<file path="src/rtl/routed_fifos_pkg.sv">
// Shared definitions for the routed/arbitrated multi-FIFO datapath:
// default sizes plus width-derivation and flat-packing helpers.
package routed_fifos_pkg;

    localparam int DEF_NUM_REQS = 2;
    localparam int DEF_WIDTH    = 8;
    localparam int DEF_DEPTH    = 4;

    // Width of a destination index selecting one of n FIFOs.
    function automatic int idx_width(input int n);
        return (n > 1) ? $clog2(n) : 1;
    endfunction

    // Width of an occupancy counter able to hold 0..depth.
    function automatic int cnt_width(input int depth);
        return $clog2(depth + 1);
    endfunction

    // Width of a read/write pointer addressing 0..depth-1.
    function automatic int ptr_width(input int depth);
        return (depth > 1) ? $clog2(depth) : 1;
    endfunction

    // LSB of lane idx inside a flat bus of w-bit lanes.
    function automatic int slice_lsb(input int idx, input int w);
        return idx * w;
    endfunction

endpackage

</file>
<file path="src/rtl/sync_fifo.sv">
// Single-clock first-word-fall-through FIFO with sticky overflow/underflow
// flags. Depth need not be a power of two; pointers wrap by explicit compare.
module sync_fifo
    import routed_fifos_pkg::*;
#(
    parameter  int WIDTH = DEF_WIDTH,
    parameter  int DEPTH = DEF_DEPTH,
    localparam int CWID  = cnt_width(DEPTH)
) (
    input  logic             clk,
    input  logic             rst,
    input  logic             push,
    input  logic             pop,
    input  logic [WIDTH-1:0] data_in,
    output logic [WIDTH-1:0] data_out,
    output logic             empty,
    output logic             full,
    output logic [CWID-1:0]  count,
    output logic             overflow,
    output logic             underflow
);

    localparam int PWID = ptr_width(DEPTH);
    localparam logic [PWID-1:0] LAST_PTR = PWID'(DEPTH - 1);

    logic [WIDTH-1:0] mem_q [DEPTH];
    logic [PWID-1:0]  wr_ptr_q, wr_ptr_d;
    logic [PWID-1:0]  rd_ptr_q, rd_ptr_d;
    logic [CWID-1:0]  count_q, count_d;
    logic             overflow_q, overflow_d;
    logic             underflow_q, underflow_d;
    logic             push_ok, pop_ok;

    function automatic logic [PWID-1:0] next_ptr(input logic [PWID-1:0] p);
        return (p == LAST_PTR) ? '0 : p + PWID'(1);
    endfunction

    // Status comes only from the registered count, so a same-cycle pop never
    // makes room for a push into a full FIFO.
    assign empty   = (count_q == '0);
    assign full    = (count_q == CWID'(DEPTH));
    assign push_ok = push && !full;
    assign pop_ok  = pop && !empty;

    // Next-state computation for pointers, occupancy and sticky flags.
    always_comb begin
        // NOTE: every output of this block gets a default first so no latch is inferred.
        wr_ptr_d    = wr_ptr_q;
        rd_ptr_d    = rd_ptr_q;
        count_d     = count_q;
        overflow_d  = overflow_q  | (push && full);
        underflow_d = underflow_q | (pop && empty);
        if (push_ok) wr_ptr_d = next_ptr(wr_ptr_q);
        if (pop_ok)  rd_ptr_d = next_ptr(rd_ptr_q);
        case ({push_ok, pop_ok})
            2'b10:   count_d = count_q + CWID'(1);
            2'b01:   count_d = count_q - CWID'(1);
            default: count_d = count_q;
        endcase
    end

    // Control state register with synchronous reset.
    always_ff @(posedge clk) begin
        // NOTE: sequential state uses non-blocking assignments so all registers update together.
        if (rst) begin
            wr_ptr_q    <= '0;
            rd_ptr_q    <= '0;
            count_q     <= '0;
            overflow_q  <= 1'b0;
            underflow_q <= 1'b0;
        end else begin
            wr_ptr_q    <= wr_ptr_d;
            rd_ptr_q    <= rd_ptr_d;
            count_q     <= count_d;
            overflow_q  <= overflow_d;
            underflow_q <= underflow_d;
        end
    end

    // Storage write port.
    always_ff @(posedge clk) begin
        // NOTE: storage has no reset; stale words are unreachable once count is cleared.
        if (push_ok) mem_q[wr_ptr_q] <= data_in;
    end

    assign data_out  = empty ? '0 : mem_q[rd_ptr_q];
    assign count     = count_q;
    assign overflow  = overflow_q;
    assign underflow = underflow_q;

`ifdef FORMAL
    always @(posedge clk) begin
        if (!rst) begin
            assert (int'(count_q) <= DEPTH);
            assert (empty == (count_q == '0));
            assert (full == (count_q == CWID'(DEPTH)));
            assert (((int'(wr_ptr_q) - int'(rd_ptr_q) + DEPTH) % DEPTH) == (int'(count_q) % DEPTH));
        end
    end
`endif

endmodule

</file>
<file path="src/rtl/routed_fifos.sv">
// Distribution side of the multi-FIFO datapath: one producer stream is
// steered by dest into one of NUM_REQS FIFOs, each drained by its own pop.
module routed_fifos
    import routed_fifos_pkg::*;
#(
    parameter  int NUM_REQS = DEF_NUM_REQS,
    parameter  int WIDTH    = DEF_WIDTH,
    parameter  int DEPTH    = DEF_DEPTH,
    localparam int DWID     = idx_width(NUM_REQS),
    localparam int CWID     = cnt_width(DEPTH)
) (
    input  logic                     clk,
    input  logic                     rst,
    input  logic                     push,
    input  logic [DWID-1:0]          dest,
    input  logic [WIDTH-1:0]         data_in,
    output logic                     in_ready,
    input  logic [NUM_REQS-1:0]      pop,
    output logic [NUM_REQS*WIDTH-1:0] flat_data_out,
    output logic [NUM_REQS-1:0]      empty,
    output logic [NUM_REQS-1:0]      full,
    output logic [NUM_REQS*CWID-1:0] flat_count,
    output logic [NUM_REQS-1:0]      overflow,
    output logic [NUM_REQS-1:0]      underflow,
    output logic                     bad_dest
);

    logic                dest_ok;
    logic                full_sel;
    logic [NUM_REQS-1:0] push_vec;
    logic                bad_dest_q, bad_dest_d;

    assign dest_ok = (int'(dest) < NUM_REQS);

    // Decode dest into a one-hot push and pick that FIFO's full flag.
    always_comb begin
        full_sel = 1'b0;
        push_vec = '0;
        for (int i = 0; i < NUM_REQS; i++) begin
            if (int'(dest) == i) begin
                full_sel    = full[i];
                push_vec[i] = push;
            end
        end
    end

    assign in_ready   = dest_ok && !full_sel;
    assign bad_dest_d = bad_dest_q | (push && !dest_ok);

    // Sticky out-of-range destination flag.
    always_ff @(posedge clk) begin
        if (rst) bad_dest_q <= 1'b0;
        else     bad_dest_q <= bad_dest_d;
    end

    assign bad_dest = bad_dest_q;

    for (genvar g = 0; g < NUM_REQS; g++) begin : g_fifo
        sync_fifo #(
            .WIDTH (WIDTH),
            .DEPTH (DEPTH)
        ) u_fifo (
            .clk       (clk),
            .rst       (rst),
            .push      (push_vec[g]),
            .pop       (pop[g]),
            .data_in   (data_in),
            .data_out  (flat_data_out[slice_lsb(g, WIDTH) +: WIDTH]),
            .empty     (empty[g]),
            .full      (full[g]),
            .count     (flat_count[slice_lsb(g, CWID) +: CWID]),
            .overflow  (overflow[g]),
            .underflow (underflow[g])
        );
    end

endmodule

</file>
<file path="config.mk">
export PLATFORM = asap7
export DESIGN_NAME = routed_fifos
export DESIGN_NICKNAME = d
export VERILOG_FILES = /design/src/rtl/routed_fifos_pkg.sv /design/src/rtl/sync_fifo.sv /design/src/rtl/routed_fifos.sv
export SDC_FILE = /design/constraint.sdc
export NUM_CORES = 1
export LEC_CHECK = 0
export BUFFER_PORTS_ARGS = -buffer_cell BUFx4_ASAP7_75t_R
export CORE_ASPECT_RATIO = 0.5
export CORE_MARGIN = 2
export CORE_UTILIZATION = 54
export CORNER = WC
export DETAILED_ROUTE_END_ITERATION = 12
export PLACE_DENSITY_LB_ADDON = 0.05
export SYNTH_ARGS = -nofsm -noshare
export SYNTH_HDL_FRONTEND = slang
export SYNTH_SLANG_ARGS = --single-unit
</file>
<file path="constraint.sdc">
# times in ps, capacitances in fF
create_clock -name clk -period 300 [get_ports clk]
set_input_delay 60 -clock clk [delete_from_list [all_inputs] [get_ports clk]]
set_output_delay 60 -clock clk [all_outputs]
set_load 2 [all_outputs]
</file>
Word level (Yosys, flattened, before mapping) --
Memories as Yosys holds them, arrays and structs flattened. A register that Yosys moved wholly into a read port is not among the register bits. Cells that the tools add are included.
Storage, ports and cells: register bits 18, memory bits (writable) 64, input port bits 14, logic and storage cells 70, memories 2
Cells by class: $add $sub $neg 8, equal/unequal tests 10, multiplexer cells 19, bitwise gates (word level) 4, reduce and logical (&&, ||, !) cells 17
Memories:
- g_fifo[0].u_fifo.mem_q | words 4, bits a word 8, rd ports 1, clocked after Yosys merged registers in 1, write ports 1, RTL line sync_fifo.sv:26 | logic [WIDTH-1:0] mem_q [DEPTH];
- g_fifo[1].u_fifo.mem_q | words 4, bits a word 8, rd ports 1, clocked after Yosys merged registers in 1, write ports 1, RTL line sync_fifo.sv:26
Operators by type and width (number):
- 2-bit 2-to-1 mux | 8
- 8-bit 2-to-1 mux | 2
- 2-bit == test, second input constant | 6
- 3-bit one-hot mux with 2 select lines | 2
- 2-bit by 1-bit adder with 2-bit output, second input constant | 4
- 1-bit logical AND | 8
- 1-bit 2-to-1 mux | 7
- 3-bit by 1-bit adder with 3-bit output, second input constant | 2
- 3-bit == test, second input constant | 2
- 3-bit logical NOT | 2
- 3-bit by 1-bit subtractor with 3-bit output, second input constant | 2
- 1-bit logical NOT | 5
- 2-bit by 1-bit == test with 1-bit output, second input constant | 2
- 1-bit bitwise OR | 4
- 2-bit nonzero test | 2

Logic depth before layout (Yosys ltp) --
Gate-level depths: netlist (run 1).
word-level depth 5, gate-level depth with buffers 7, mapped depth without buffers 4

By module --
A second synthesis (run 1) with hierarchy kept.
Second synthesis, totals: cell total of the unflattened synthesis 487, area, all modules 60.011 sq um
Modules (own cells, without submodules):
- sync_fifo (g_fifo[0].u_fifo) | instances 1, cells an instance 242, area an instance 29.714 sq um
- sync_fifo (g_fifo[1].u_fifo) | instances 1, cells an instance 238, area an instance 29.699 sq um
- routed_fifos | instances 1, cells an instance 7, area an instance 0.598 sq um

Worst setup path after synthesis (run 1) --
Ideal clock, no wire load.
path type register to register, start register g_fifo[1].u_fifo.count_q[0], end memory g_fifo[1].u_fifo.mem_q[2][5] (netlist name), library setup time 28.4 ps, arrival time 318.0 ps, data required time 271.6 ps, setup slack -46.4 ps, stages on the path, launching flop included 8, clock period less this slack 346.4 ps, path through DFFHQNx1 -> BUFx3 -> NAND2x1 -> OA211x2 -> BUFx6f -> BUFx6f -> AND3x1 -> AO21x2
Between the ends: cells in the longest elaborated chain, start to end 5
Ends and longest elaborated chain:
- from (decl) | RTL line sync_fifo.sv:29 | logic [CWID-1:0] count_q, count_d;
- from (signal assigned) | RTL line sync_fifo.sv:74 | count_q <= count_d;
- 3-bit == test | RTL line sync_fifo.sv:41 | assign full = (count_q == CWID'(DEPTH));
- 1-bit logical NOT | RTL line sync_fifo.sv:42 | assign push_ok = push && !full;
- 1-bit logical AND | RTL line sync_fifo.sv:42
- 1-bit 2-to-1 mux | RTL line sync_fifo.sv:83 | if (push_ok) mem_q[wr_ptr_q] <= data_in;
- 1-bit 2-to-1 mux (not written as such) | RTL line sync_fifo.sv:83
- to (decl) | RTL line sync_fifo.sv:26
No other way between the ends.

==> impl_metrics.csv, run 1 <==
group,metric,value,unit
sta,hold_violations,0,
finish,antenna_cells,0,
yosys,synth_fp_nets,528,
yosys,synthDistinctLibCells,33,
yosys,synth_area,62.7,um^2
setup_path,crit_required,240,ps
detailed_routing,drt_wl_total,1.37,mm
setup_path,worstPathCellList,"BUFx6f -> NAND2x1 -> OA211x2 -> OA21x2 -> BUFx6f",
yosys,ys_ff_latch,86,
yosys,syn_inst,514,
detailed_routing,wl_per_cell,2.03,um
sta,finClkSkew,6.97,ps
pwr,combPwrFrac,28.5,%
finish,multi_input_area,31.4,um^2
finish,syn_to_final_growth,26.6,%
sta,rsz0062_at_grt,"yes",
yosys,ys_warn_count,1,
cts,htree_levels,3,
cts,cts.sinks,86,
floorplanning,chipWidth,19.2,um
sta,fin_ws,-153,ps
pwr,cellLeakagePower,1230,nW
cts,cts_made_buffers,9,
detailed_routing,firstDrtPassIters,4,
setup_path,arrival,393,ps
sta,max_freq,2.21,GHz
place,portBuffers,44,
yosys,synth-main-ff-cell,"DFFHQNx1",
place,dp_cells,614,
pwr,p_int,0.570,mW
cts,clk_pin_slew,42,ps
pwr,ir_drop,3670,uV
outcome,violations,"negative setup slack",
setup_path,cp_slowest_cell,"DFFHQNx2",
floorplanning,start_util,56.7,%
run,drv_cap,0,
pwr,power.density,9910,mW/mm^2
cts,cts_root_buf,"BUFx4",
sta,max-slew-margin-rel,57.0,%
detailed_routing,vias,4807,
yosys,synth.area.top_cells,"DFFHQNx1, OA211x2, INVx1",
floorplanning,rows,27,
finish,design_area,79.4,um^2
sta,slew_violations,0,
setup_path,path_buf_inv,2,
setup_path,crit_family,"flip-flops",
setup_path,cp_max_fo,8,
yosys,ys_async_sr_fraction,0,%
place,dpl_cell_area,69.4,um^2
setup_path,endpoint_kind,"output port",
global_routing,grt-ovfl-total,0,
sta,fin_crit_sh,151,%
sta,tightestPinTransition,138,ps
floorplanning,core-area,111,um^2
pwr,p_switching,0.215,mW
finish,fillCellCount,577,
cts,clock_latency,95,ps
finish,layout.nets,627,
finish,seqCellArea,25.1,um^2
setup_path,max_stage_delay,108,ps
pwr,swShare,27.4,%
setup_path,path_class,"reg -> out",
finish,drive_gt1_share,46.4,%
yosys,ys_seq_area_share,40.0,%
sta,period_minus_slack,453,ps
place,place.gp.congestion,0.571,
sta,setup_viol,109,
detailed_routing,vias_per_cell,7.15,
global_routing,grt_pass1_vias,4202,
global_routing,grt_max_degree,21,
yosys,synth_top_area_share,40.0,%
cts,cts_max_path_buffers,2,
pwr,total_power,0.786,mW
floorplanning,die_h,11.6,um
yosys,synth_largest_area_cell,"DFFHQNx1",
detailed_routing,drtIter0Drc,192,
global_routing,grt_pass1_wl,2.11,mm
finish,fin_util,71.7,%
floorplanning,floorplan.io_pins,46,
floorplanning,die_area,224,um^2
pwr,p_clk_share,24.1,%
pwr,pwr-share-seq,47.4,%
min_path,hp-class,"in -> reg",
cts,tritoncts,"built",
yosys,synth_common_cells,"DFFHQNx1, INVx1, AO21x1",
global_routing,grt_usage,7.20,%
setup_path,start_kind,"register",
finish,final_cells,672,
sta,whs,14.7,ps
detailed_routing,drcViolationCount,0,
outcome,status,"finished, violations left",
setup_path,cpMostUsedCell,"BUFx6f",
yosys,avgSynthCellArea,0.122,um^2
place,dp_hpwl,915,um
detailed_routing,ant_nets,0,
[what timing repair did]
item	4_1_cts	5_1_grt
hold buffers	1	0
gates cloned	6	2
endpoints found under the hold margin	2	0
setup buffers	21	16
pin swaps	48	32
setup endpoints to repair	108	112
resized for setup	115	53
[worst paths after layout]
kind         cells after the start                                      to                                   start  slack (ps)
min reg2reg                      2  g_fifo[1].u_fifo.mem_q[2][3]$_DFFE_PP_  g_fifo[1].u_fifo.mem_q[2][3]$_DFFE_PP_          96
min                              3  g_fifo[0].u_fifo.count[2]$_SDFFE_PP0P_                                  pop[0]          15
max                              5                       flat_data_out[15]                                register        -153
max reg2reg                      7  g_fifo[0].u_fifo.mem_q[3][6]$_DFFE_PP_  g_fifo[0].u_fifo.count[2]$_SDFFE_PP0P_        -104
[area by class of cell]
cell class / count / area share, %
Inverter: 87 / 5.14
Sequential cell: 86 / 31.6
Tap cell: 54 / 1.98
Multi-Input combinational cell: 296 / 39.6
Clock buffer: 14 / 2.35
Timing Repair Buffer: 132 / 19.0
Clock inverter: 2 / 0.276
Tie cell: 1 / 0.0551
[metrics by stage]
stage / setup TNS [ps] / worst slack (ps)
after floorplan: -1876 / -33.7
after global placement: -3394 / -53.7
after detailed placement: -3507 / -56.3
after CTS: -7414 / -155
after global routing: -10430 / -166
final: -9182 / -153
[flip-flops by register name (all words and copies together), names as in the netlist, named ones only]
name and cells:
g_fifo.u_fifo.count 6, g_fifo.u_fifo.mem_q 64, g_fifo.u_fifo.overflow 2, g_fifo.u_fifo.rd_ptr_q 4
g_fifo.u_fifo.underflow 2, g_fifo.u_fifo.wr_ptr_q 4
[routing by layer]
| layer | track usage (%) | wire, um | vias to the layer above |
|---|---|---|---|
| M1 | - | - | 1922 |
| M2 | 18.6 | 584 | 2542 |
| M3 | 12.1 | 582 | 307 |
| M4 | 2.90 | 168 | 36 |
| M5 | 1.75 | 32 | 0 |
| M6 | 0 | 0 | 0 |
| M7 | 0 | 0 | - |
[worst min-delay path, cell delays in order]
cell     delay, ps
BUFx4           35
AOI22x1         16
AND4x1          23
[power groups by stage]
stage / Clock, mW / Combinational (mW) / Sequential (mW)
final: 0.190 / 0.224 / 0.373
after detailed placement: 0 / 0.186 / 0.382
after floorplan: 0 / 0.152 / 0.378
after CTS: 0.191 / 0.212 / 0.372
after global placement: 0 / 0.184 / 0.383
after global routing: 0.199 / 0.235 / 0.375
[cells by family (layout without fill, tap and decap cells)]
family | Yosys count | count (layout) | synth area share [%]
AND/OR/NAND/NOR | 147 | 148 | 22.8
AO/OA/AOI/OAI | 141 | 144 | 23.6
buffers and inverters | 135 | 235 | 12.5
flip-flops | 86 | 86 | 40.0
XOR/XNOR | 4 | 4 | 1.02
other | 1 | 1 | 0.0698
[placed cells by master (no fill, tap or decap), types with 8 or more instances in the layout]
cell | synthesis | layout
AND2x2 | 13 | 8
AND3x1 | 31 | 29
AND4x1 | 25 | 25
AO21x1 | 39 | 39
AO21x2 | 17 | 17
AOI21x1 | 8 | 8
BUFx2 | 37 | 32
BUFx3 | 4 | 21
BUFx4 | 0 | 27
BUFx6f | 6 | 60
DFFHQNx1 | 86 | 84
INVx1 | 86 | 77
NAND2x1 | 36 | 32
OA211x2 | 35 | 37
OA21x2 | 34 | 34
OR4x1 | 17 | 17
No activity file was read; power rests on OpenSTA's default activity.
==> run 2: changes to the inputs <==
--- a/config.mk
+++ b/config.mk
@@ -8,7 +8,7 @@
 export BUFFER_PORTS_ARGS = -buffer_cell BUFx4_ASAP7_75t_R
 export CORE_ASPECT_RATIO = 0.5
 export CORE_MARGIN = 2
-export CORE_UTILIZATION = 54
+export CORE_UTILIZATION = 55
 export CORNER = WC
 export DETAILED_ROUTE_END_ITERATION = 12
 export PLACE_DENSITY_LB_ADDON = 0.05
==> constraint.sdc (replaced) <==
# times in ps, capacitances in fF
create_clock -name clk -period 560 [get_ports clk]
set_input_delay 112 -clock clk [delete_from_list [all_inputs] [get_ports clk]]
set_output_delay 112 -clock clk [all_outputs]
set_load 2 [all_outputs]
==> run 2 against run 1 <==
  * The run now ends clean
  * Wire length is 9.4% lower
  * Global-route usage is 0.45 points lower
  * Non-clock buffer count down 77
  * Hold slack improved by 40 ps
  * Sequential cell count did not move
  * Cell area fell by 13%
  * Total power fell by 48%
  * Count of clock-buffer cells in the layout decreased by 1
  * Die area shrank 1.3%
  * Via count is 8.1% lower
  * Cell count down 12%
  * Largest cell class unchanged
==> impl_metrics.csv, run 2 (same netlist as run 1, synthesis figures left out) <==
group,metric,value,unit
global_routing,grt_pass1_wl,1.95,mm
setup_path,path_class,"reg -> out",
cts,clock_latency,96,ps
finish,fillCellCount,590,
setup_path,r2r-start,"g_fifo[0].u_fifo.count[0]$_SDFFE_PP0P_",
place,place_ws,103,ps
floorplanning,rows,27,
finish,final_common_cell,"INVx1",
floorplanning,die_h,11.5,um
place,dpl_cell_area,65.3,um^2
sta,fin_ws,23.5,ps
place,dp_hpwl,842,um
cts,htree_levels,3,
global_routing,grt-ovfl-total,0,
min_path,hold_start,"rst",
pwr,cellLeakagePower,918,nW
sta,setup_viol,0,
detailed_routing,m3_length,522,um
place,place.gp.congestion,0.558,
detailed_routing,vias_per_cell,7.48,
cts,tritoncts,"built",
place,portBuffers,44,
finish,drive_gt1_share,35.0,%
global_routing,grt_usage,6.75,%
setup_path,arrival,425,ps
pwr,ir_drop,1990,uV
detailed_routing,wl_per_cell,2.09,um
detailed_routing,drcViolationCount,0,
finish,antenna_cells,0,
sta,slew_violations,0,
finish,final_cell_mix,"INVx1, DFFHQNx1, BUFx4",
sta,hold_violations,0,
floorplanning,die_area,221,um^2
cts,cts_max_path_buffers,2,
finish,layout.nets,546,
detailed_routing,ant_nets,0,
detailed_routing,wl_m4,142,um
finish,syn_to_final_growth,9.72,%
sta,finClkSkew,7.16,ps
cts,cts.sinks,86,
floorplanning,start_util,57.3,%
pwr,power.density,5960,mW/mm^2
finish,regMostFlops,"g_fifo.u_fifo.mem_q",
finish,largest_reg_flops,64,
sta,fin_crit_sh,95.8,%
sta,rsz0062_at_grt,"no",
global_routing,grt_pass1_vias,3800,
floorplanning,core-area,109,um^2
detailed_routing,drtIter0Drc,187,
sta,fin_tns_setup,0,ps
setup_path,crit_required,448,ps
sta,max_freq,1.86,GHz
floorplanning,floorplan.io_pins,46,
detailed_routing,vias,4418,
outcome,status,"completed",
detailed_routing,wl_m2,543,um
sta,tightestPinTransition,183,ps
finish,design_area,68.8,um^2
floorplanning,chipWidth,19.1,um
sta,max-slew-margin-rel,42.9,%
cts,clk_pin_slew,43,ps
run,drv_cap,0,
cts,cts_made_buffers,9,
detailed_routing,drt_wl_total,1.24,mm
cts,cts_root_buf,"BUFx4",
setup_path,start_kind,"register",
min_path,hp-class,"in -> reg",
detailed_routing,firstDrtPassIters,4,
global_routing,grt_max_degree,33,
cts,postCtsHoldBufs,0,
setup_path,cp_max_fo,9,
sta,period_minus_slack,537,ps
setup_path,endpoint_kind,"output port",
[run 2: cell count changes in the layout (fill, tap and decap cells not counted), sizes merged]
| cell | change |
|---|---|
| BUF | -78 |
| OA211 | -2 |
| NAND2 | -1 |
| OAI21 | -1 |
| CKINVDC | +1 |
[run 2: area by class of cell]
cell class	instances	area, um^2	share of cell area (%)
tap	54	1.57	2.29
clock inverter	3	0.496	0.721
sequential	86	25.1	36.5
tie	1	0.0437	0.0636
inverter	87	3.82	5.55
multi-input combinational	292	30.0	43.6
clock buffer	13	2.20	3.20
timing repair buffer	55	5.54	8.05
[run 2: worst paths after layout]
path / end / slack (ps) / cells past startpoint
setup / recovery: flat_data_out[7] / 23 / 4
hold / removal: g_fifo[1].u_fifo.count[0]$_SDFFE_PP0P_ / 55 / 2
setup reg to reg: g_fifo[0].u_fifo.mem_q[0][5]$_DFFE_PP_ / 92 / 5
hold reg to reg: g_fifo[1].u_fifo.mem_q[2][3]$_DFFE_PP_ / 97 / 2
[run 2: what timing repair did]
action | in CTS | in global routing
gates resized for setup | 1 | 3
hold endpoints to repair | 0 | 0
setup buffers | 1 | 3
endpoints found under the setup margin | 16 | 18
[run 2: layer usage]
| layer | vias up | part of all wire [%] | GRT usage (%) |
|---|---|---|---|
| M1 | 1752 | - | - |
| M2 | 2348 | 44 | 17.5 |
| M3 | 285 | 42 | 11.3 |
| M4 | 33 | 11 | 2.61 |
| M5 | 0 | 2.3 | 1.65 |
| M6 | 0 | 0 | 0 |
| M7 | - | 0 | 0 |
[run 2: worst max-delay path, stage by stage (launching register included)]
cell	delay, ps
DFFHQNx2	116
INVx1	55
OA211x2	75
OA21x2	40
BUFx4	43
[run 2: report_power, final]
group | internal (mW) | switching (mW)
clock network | 0.0650 | 0.0522
logic | 0.0513 | 0.0405
registers | 0.185 | 0.0157
[run 2: through the flow]
stage	util [%]	power [mW]	cells	hold slack, ps
after floorplan	-	0.283	514	94.6
after global placement	59.7	0.297	571	96.6
after detailed placement	59.7	0.297	571	96.3
after CTS	62.3	0.410	588	51.1
after global routing	62.9	0.422	591	48.5
final	62.9	0.410	591	55.0
==> run 3: changes to the inputs <==
--- a/config.mk
+++ b/config.mk
@@ -8,10 +8,12 @@
 export BUFFER_PORTS_ARGS = -buffer_cell BUFx4_ASAP7_75t_R
 export CORE_ASPECT_RATIO = 0.5
 export CORE_MARGIN = 2
-export CORE_UTILIZATION = 55
+export CORE_UTILIZATION = 60
 export CORNER = WC
 export DETAILED_ROUTE_END_ITERATION = 12
-export PLACE_DENSITY_LB_ADDON = 0.05
+export PLACE_DENSITY_LB_ADDON = 0.3
 export SYNTH_ARGS = -nofsm -noshare
 export SYNTH_HDL_FRONTEND = slang
+export SYNTH_HIERARCHICAL = 1
+export SYNTH_MINIMUM_KEEP_SIZE = 0
 export SYNTH_SLANG_ARGS = --single-unit
==> run 3 against run 2 <==
  * Sequential power hardly changed
  * Hold slack worse by 5.7 ps
  * Clock skew is 0.52 ps lower
  * Maximum frequency is 1.3% higher
  * Clock power is 12% lower
  * Combinational power is 15% lower
==> impl_metrics.csv, run 3 <==
group,metric,value,unit
setup_path,crit_required,448,ps
setup_path,path_class,"reg -> out",
yosys,synth_area,60.0,um^2
setup_path,r2r_cells,6,
sta,rsz0062_at_grt,"no",
detailed_routing,drtIter0Drc,98,
sta,tightestPinTransition,223,ps
setup_path,cp_max_fo,7,
floorplanning,chipWidth,18.1,um
cts,clock_latency,94,ps
yosys,synth_common_cells,"DFFHQNx1, INVx1, AO21x1",
sta,max_freq,1.89,GHz
finish,fillCellCount,508,
yosys,ys_seq_area_share,41.8,%
floorplanning,die_area,201,um^2
setup_path,arrival,418,ps
yosys,synth_fp_nets,501,
detailed_routing,vias,4186,
min_path,hp-class,"in -> reg",
finish,syn_to_final_growth,10.3,%
finish,layout.nets,533,
global_routing,grt-ovfl-total,0,
finish,final_common_cell,"DFFHQNx1",
pwr,ir_drop,1810,uV
cts,tritoncts,"built",
min_path,holdPathEnd,"g_fifo[0].u_fifo/wr_ptr_q[1]$_SDFFE_PP0P_",
yosys,ys_async_sr_fraction,0,%
finish,regMostFlops,"g_fifo.u_fifo/mem_q",
sta,max-slew-margin-rel,30.4,%
global_routing,grt_usage,6.65,%
pwr,power.density,5780,mW/mm^2
detailed_routing,ant_nets,0,
yosys,synth.area.top_cells,"DFFHQNx1, AO21x1, OA211x2",
sta,setup_viol,0,
yosys,ys_ff_latch,86,
yosys,synth_most_common_cell,"DFFHQNx1",
yosys,synth_largest_area_cell,"DFFHQNx1",
setup_path,max_stage_delay,127,ps
yosys,synth-main-ff-cell,"DFFHQNx1",
finish,antenna_cells,0,
setup_path,r2r-start,"g_fifo[1].u_fifo/count[0]$_SDFFE_PP0P_",
cts,cts_max_path_buffers,2,
sta,fin_tns_setup,0,ps
cts,clk_pin_slew,40,ps
outcome,status,"completed",
setup_path,path_buf_inv,1,
setup_path,regToRegEndpoint,"g_fifo[1].u_fifo/rd_ptr_q[1]$_SDFFE_PP0P_",
global_routing,grt_max_degree,33,
floorplanning,core-area,94.8,um^2
cts,cts_root_buf,"BUFx4",
detailed_routing,drcViolationCount,0,
detailed_routing,drt_wl_total,1.11,mm
sta,slew_violations,0,
cts,htree_levels,3,
place,place.gp.congestion,0.565,
global_routing,grt_pass1_vias,3633,
place,portBuffers,44,
setup_path,crit_family,"simple AND/OR/NAND/NOR gates",
finish,largest_reg_flops,64,
detailed_routing,firstDrtPassIters,3,
floorplanning,start_util,63.3,%
yosys,synth_top_area_share,41.8,%
setup_path,worstPathCellList,"NAND2x2 -> NOR2x1 -> AND2x4 -> AOI21x1 -> BUFx4",
sta,hold_violations,0,
cts,cts.sinks,86,
floorplanning,floorplan.io_pins,46,
setup_path,cp_slowest_cell,"DFFHQNx1",
yosys,avgSynthCellArea,0.123,um^2
detailed_routing,vias_per_cell,7.29,
sta,finClkSkew,6.64,ps
place,dp_hpwl,795,um
cts,cts_made_buffers,9,
sta,fin_crit_sh,94.6,%
min_path,hold_start,"rst",
pwr,total_power,0.383,mW
setup_path,start_kind,"register",
finish,final_cell_mix,"DFFHQNx1, INVx1, AO21x1",
yosys,synthDistinctLibCells,29,
yosys,syn_inst,487,
floorplanning,rows,25,
setup_path,endpoint_kind,"output port",
finish,drive_gt1_share,30.9,%
setup_path,rrSetupSlack,145,ps
sta,period_minus_slack,530,ps
global_routing,grt_pass1_wl,1.75,mm
yosys,ys_warn_count,34,
pwr,cellLeakagePower,886,nW
min_path,min_path_cells,2,
run,drv_cap,0,
floorplanning,die_h,11.1,um
detailed_routing,wl_per_cell,1.93,um
run 3: cell types whose count changed after synthesis, sizes merged, moves of 14 or more:
cell and delta:
INV -14, AND4 -24, AND3 +16, BUF -19, OR4 -17, NOR2 +22
run 3: report_power, final:
| part | leakage [nW] | switching, mW | total, mW | internal [mW] |
|---|---|---|---|---|
| Clock | 39.6 | 0.0485 | 0.103 | 0.0540 |
| Sequential | 255 | 0.0175 | 0.202 | 0.184 |
| Combinational | 591 | 0.0324 | 0.0784 | 0.0454 |
| Total | 886 | 0.0983 | 0.383 | 0.284 |
run 3: worst max-delay path by stage:
stage,startpoint,end,slack (ps),cells past startpoint
4_1_cts,register,flat_data_out[9],5,3
5_1_grt,g_fifo[1].u_fifo/count[0]$_SDFFE_PP0P_,in_ready,12,5
3_3_place_gp,register,flat_data_out[7],109,4
3_5_place_dp,register,flat_data_out[15],104,4
6_report,g_fifo[1].u_fifo/count[0]$_SDFFE_PP0P_,in_ready,30,5
2_1_floorplan,dest,g_fifo[0].u_fifo/mem_q[0][5]$_DFFE_PP_,138,8
run 3: routing by layer:
| metal | track usage [%] | routed length (um) | part of all wire [%] |
|---|---|---|---|
| M2 | 16.0 | 456 | 41 |
| M3 | 12.0 | 498 | 45 |
| M5 | 1.61 | 23 | 2.1 |
| M6 | 0 | 0 | 0 |
| M7 | 0 | 0 | 0 |
| M4 | 2.94 | 130 | 12 |
run 3: what timing repair did:
item	in CTS	in global routing
hold buffers	0	0
setup buffers	0	6
gates resized for setup	2	0
setup endpoints to repair	10	16
hold endpoints to repair	0	0
run 3: metrics by stage:
| stage | setup slack (ps) | area (um^2) | std cells | hold WS, ps | util [%] |
|---|---|---|---|---|---|
| 5_1_grt | 11.6 | 66.2 | 574 | 43.6 | 69.9 |
| 3_5_place_dp | 104 | 63.4 | 552 | 96.7 | 66.9 |
| 2_1_floorplan | 138 | 60.0 | 487 | 94.6 | - |
| 6_report | 30.4 | 66.2 | 574 | 49.2 | 69.9 |
| 3_3_place_gp | 109 | 63.4 | 552 | 96.8 | 66.9 |
| 4_1_cts | 5.21 | 65.6 | 568 | 46.3 | 69.2 |
run 3: cell families (layout without fill, tap and decap cells):
group | Yosys count | after routing | synth area share, %
simple gates | 152 | 152 | 23.2
flops | 86 | 86 | 41.8
other cells | 1 | 1 | 0.0729
compound gates | 142 | 142 | 24.1
buf+inv | 102 | 139 | 9.79
xor+xnor | 4 | 4 | 1.07
run 3: cell type report:
type                    count  area (um^2)  area share (%)
clock buffers              14         1.95            2.95
clock inverters             2        0.204           0.308
inverters                  73         3.30            4.98
multi-input cells         298         29.0            43.8
flip-flops and latches     86         25.1            38.0
well taps                  50         1.46            2.20
tie cells                   1       0.0437          0.0661
repair buffers             50         5.10            7.71
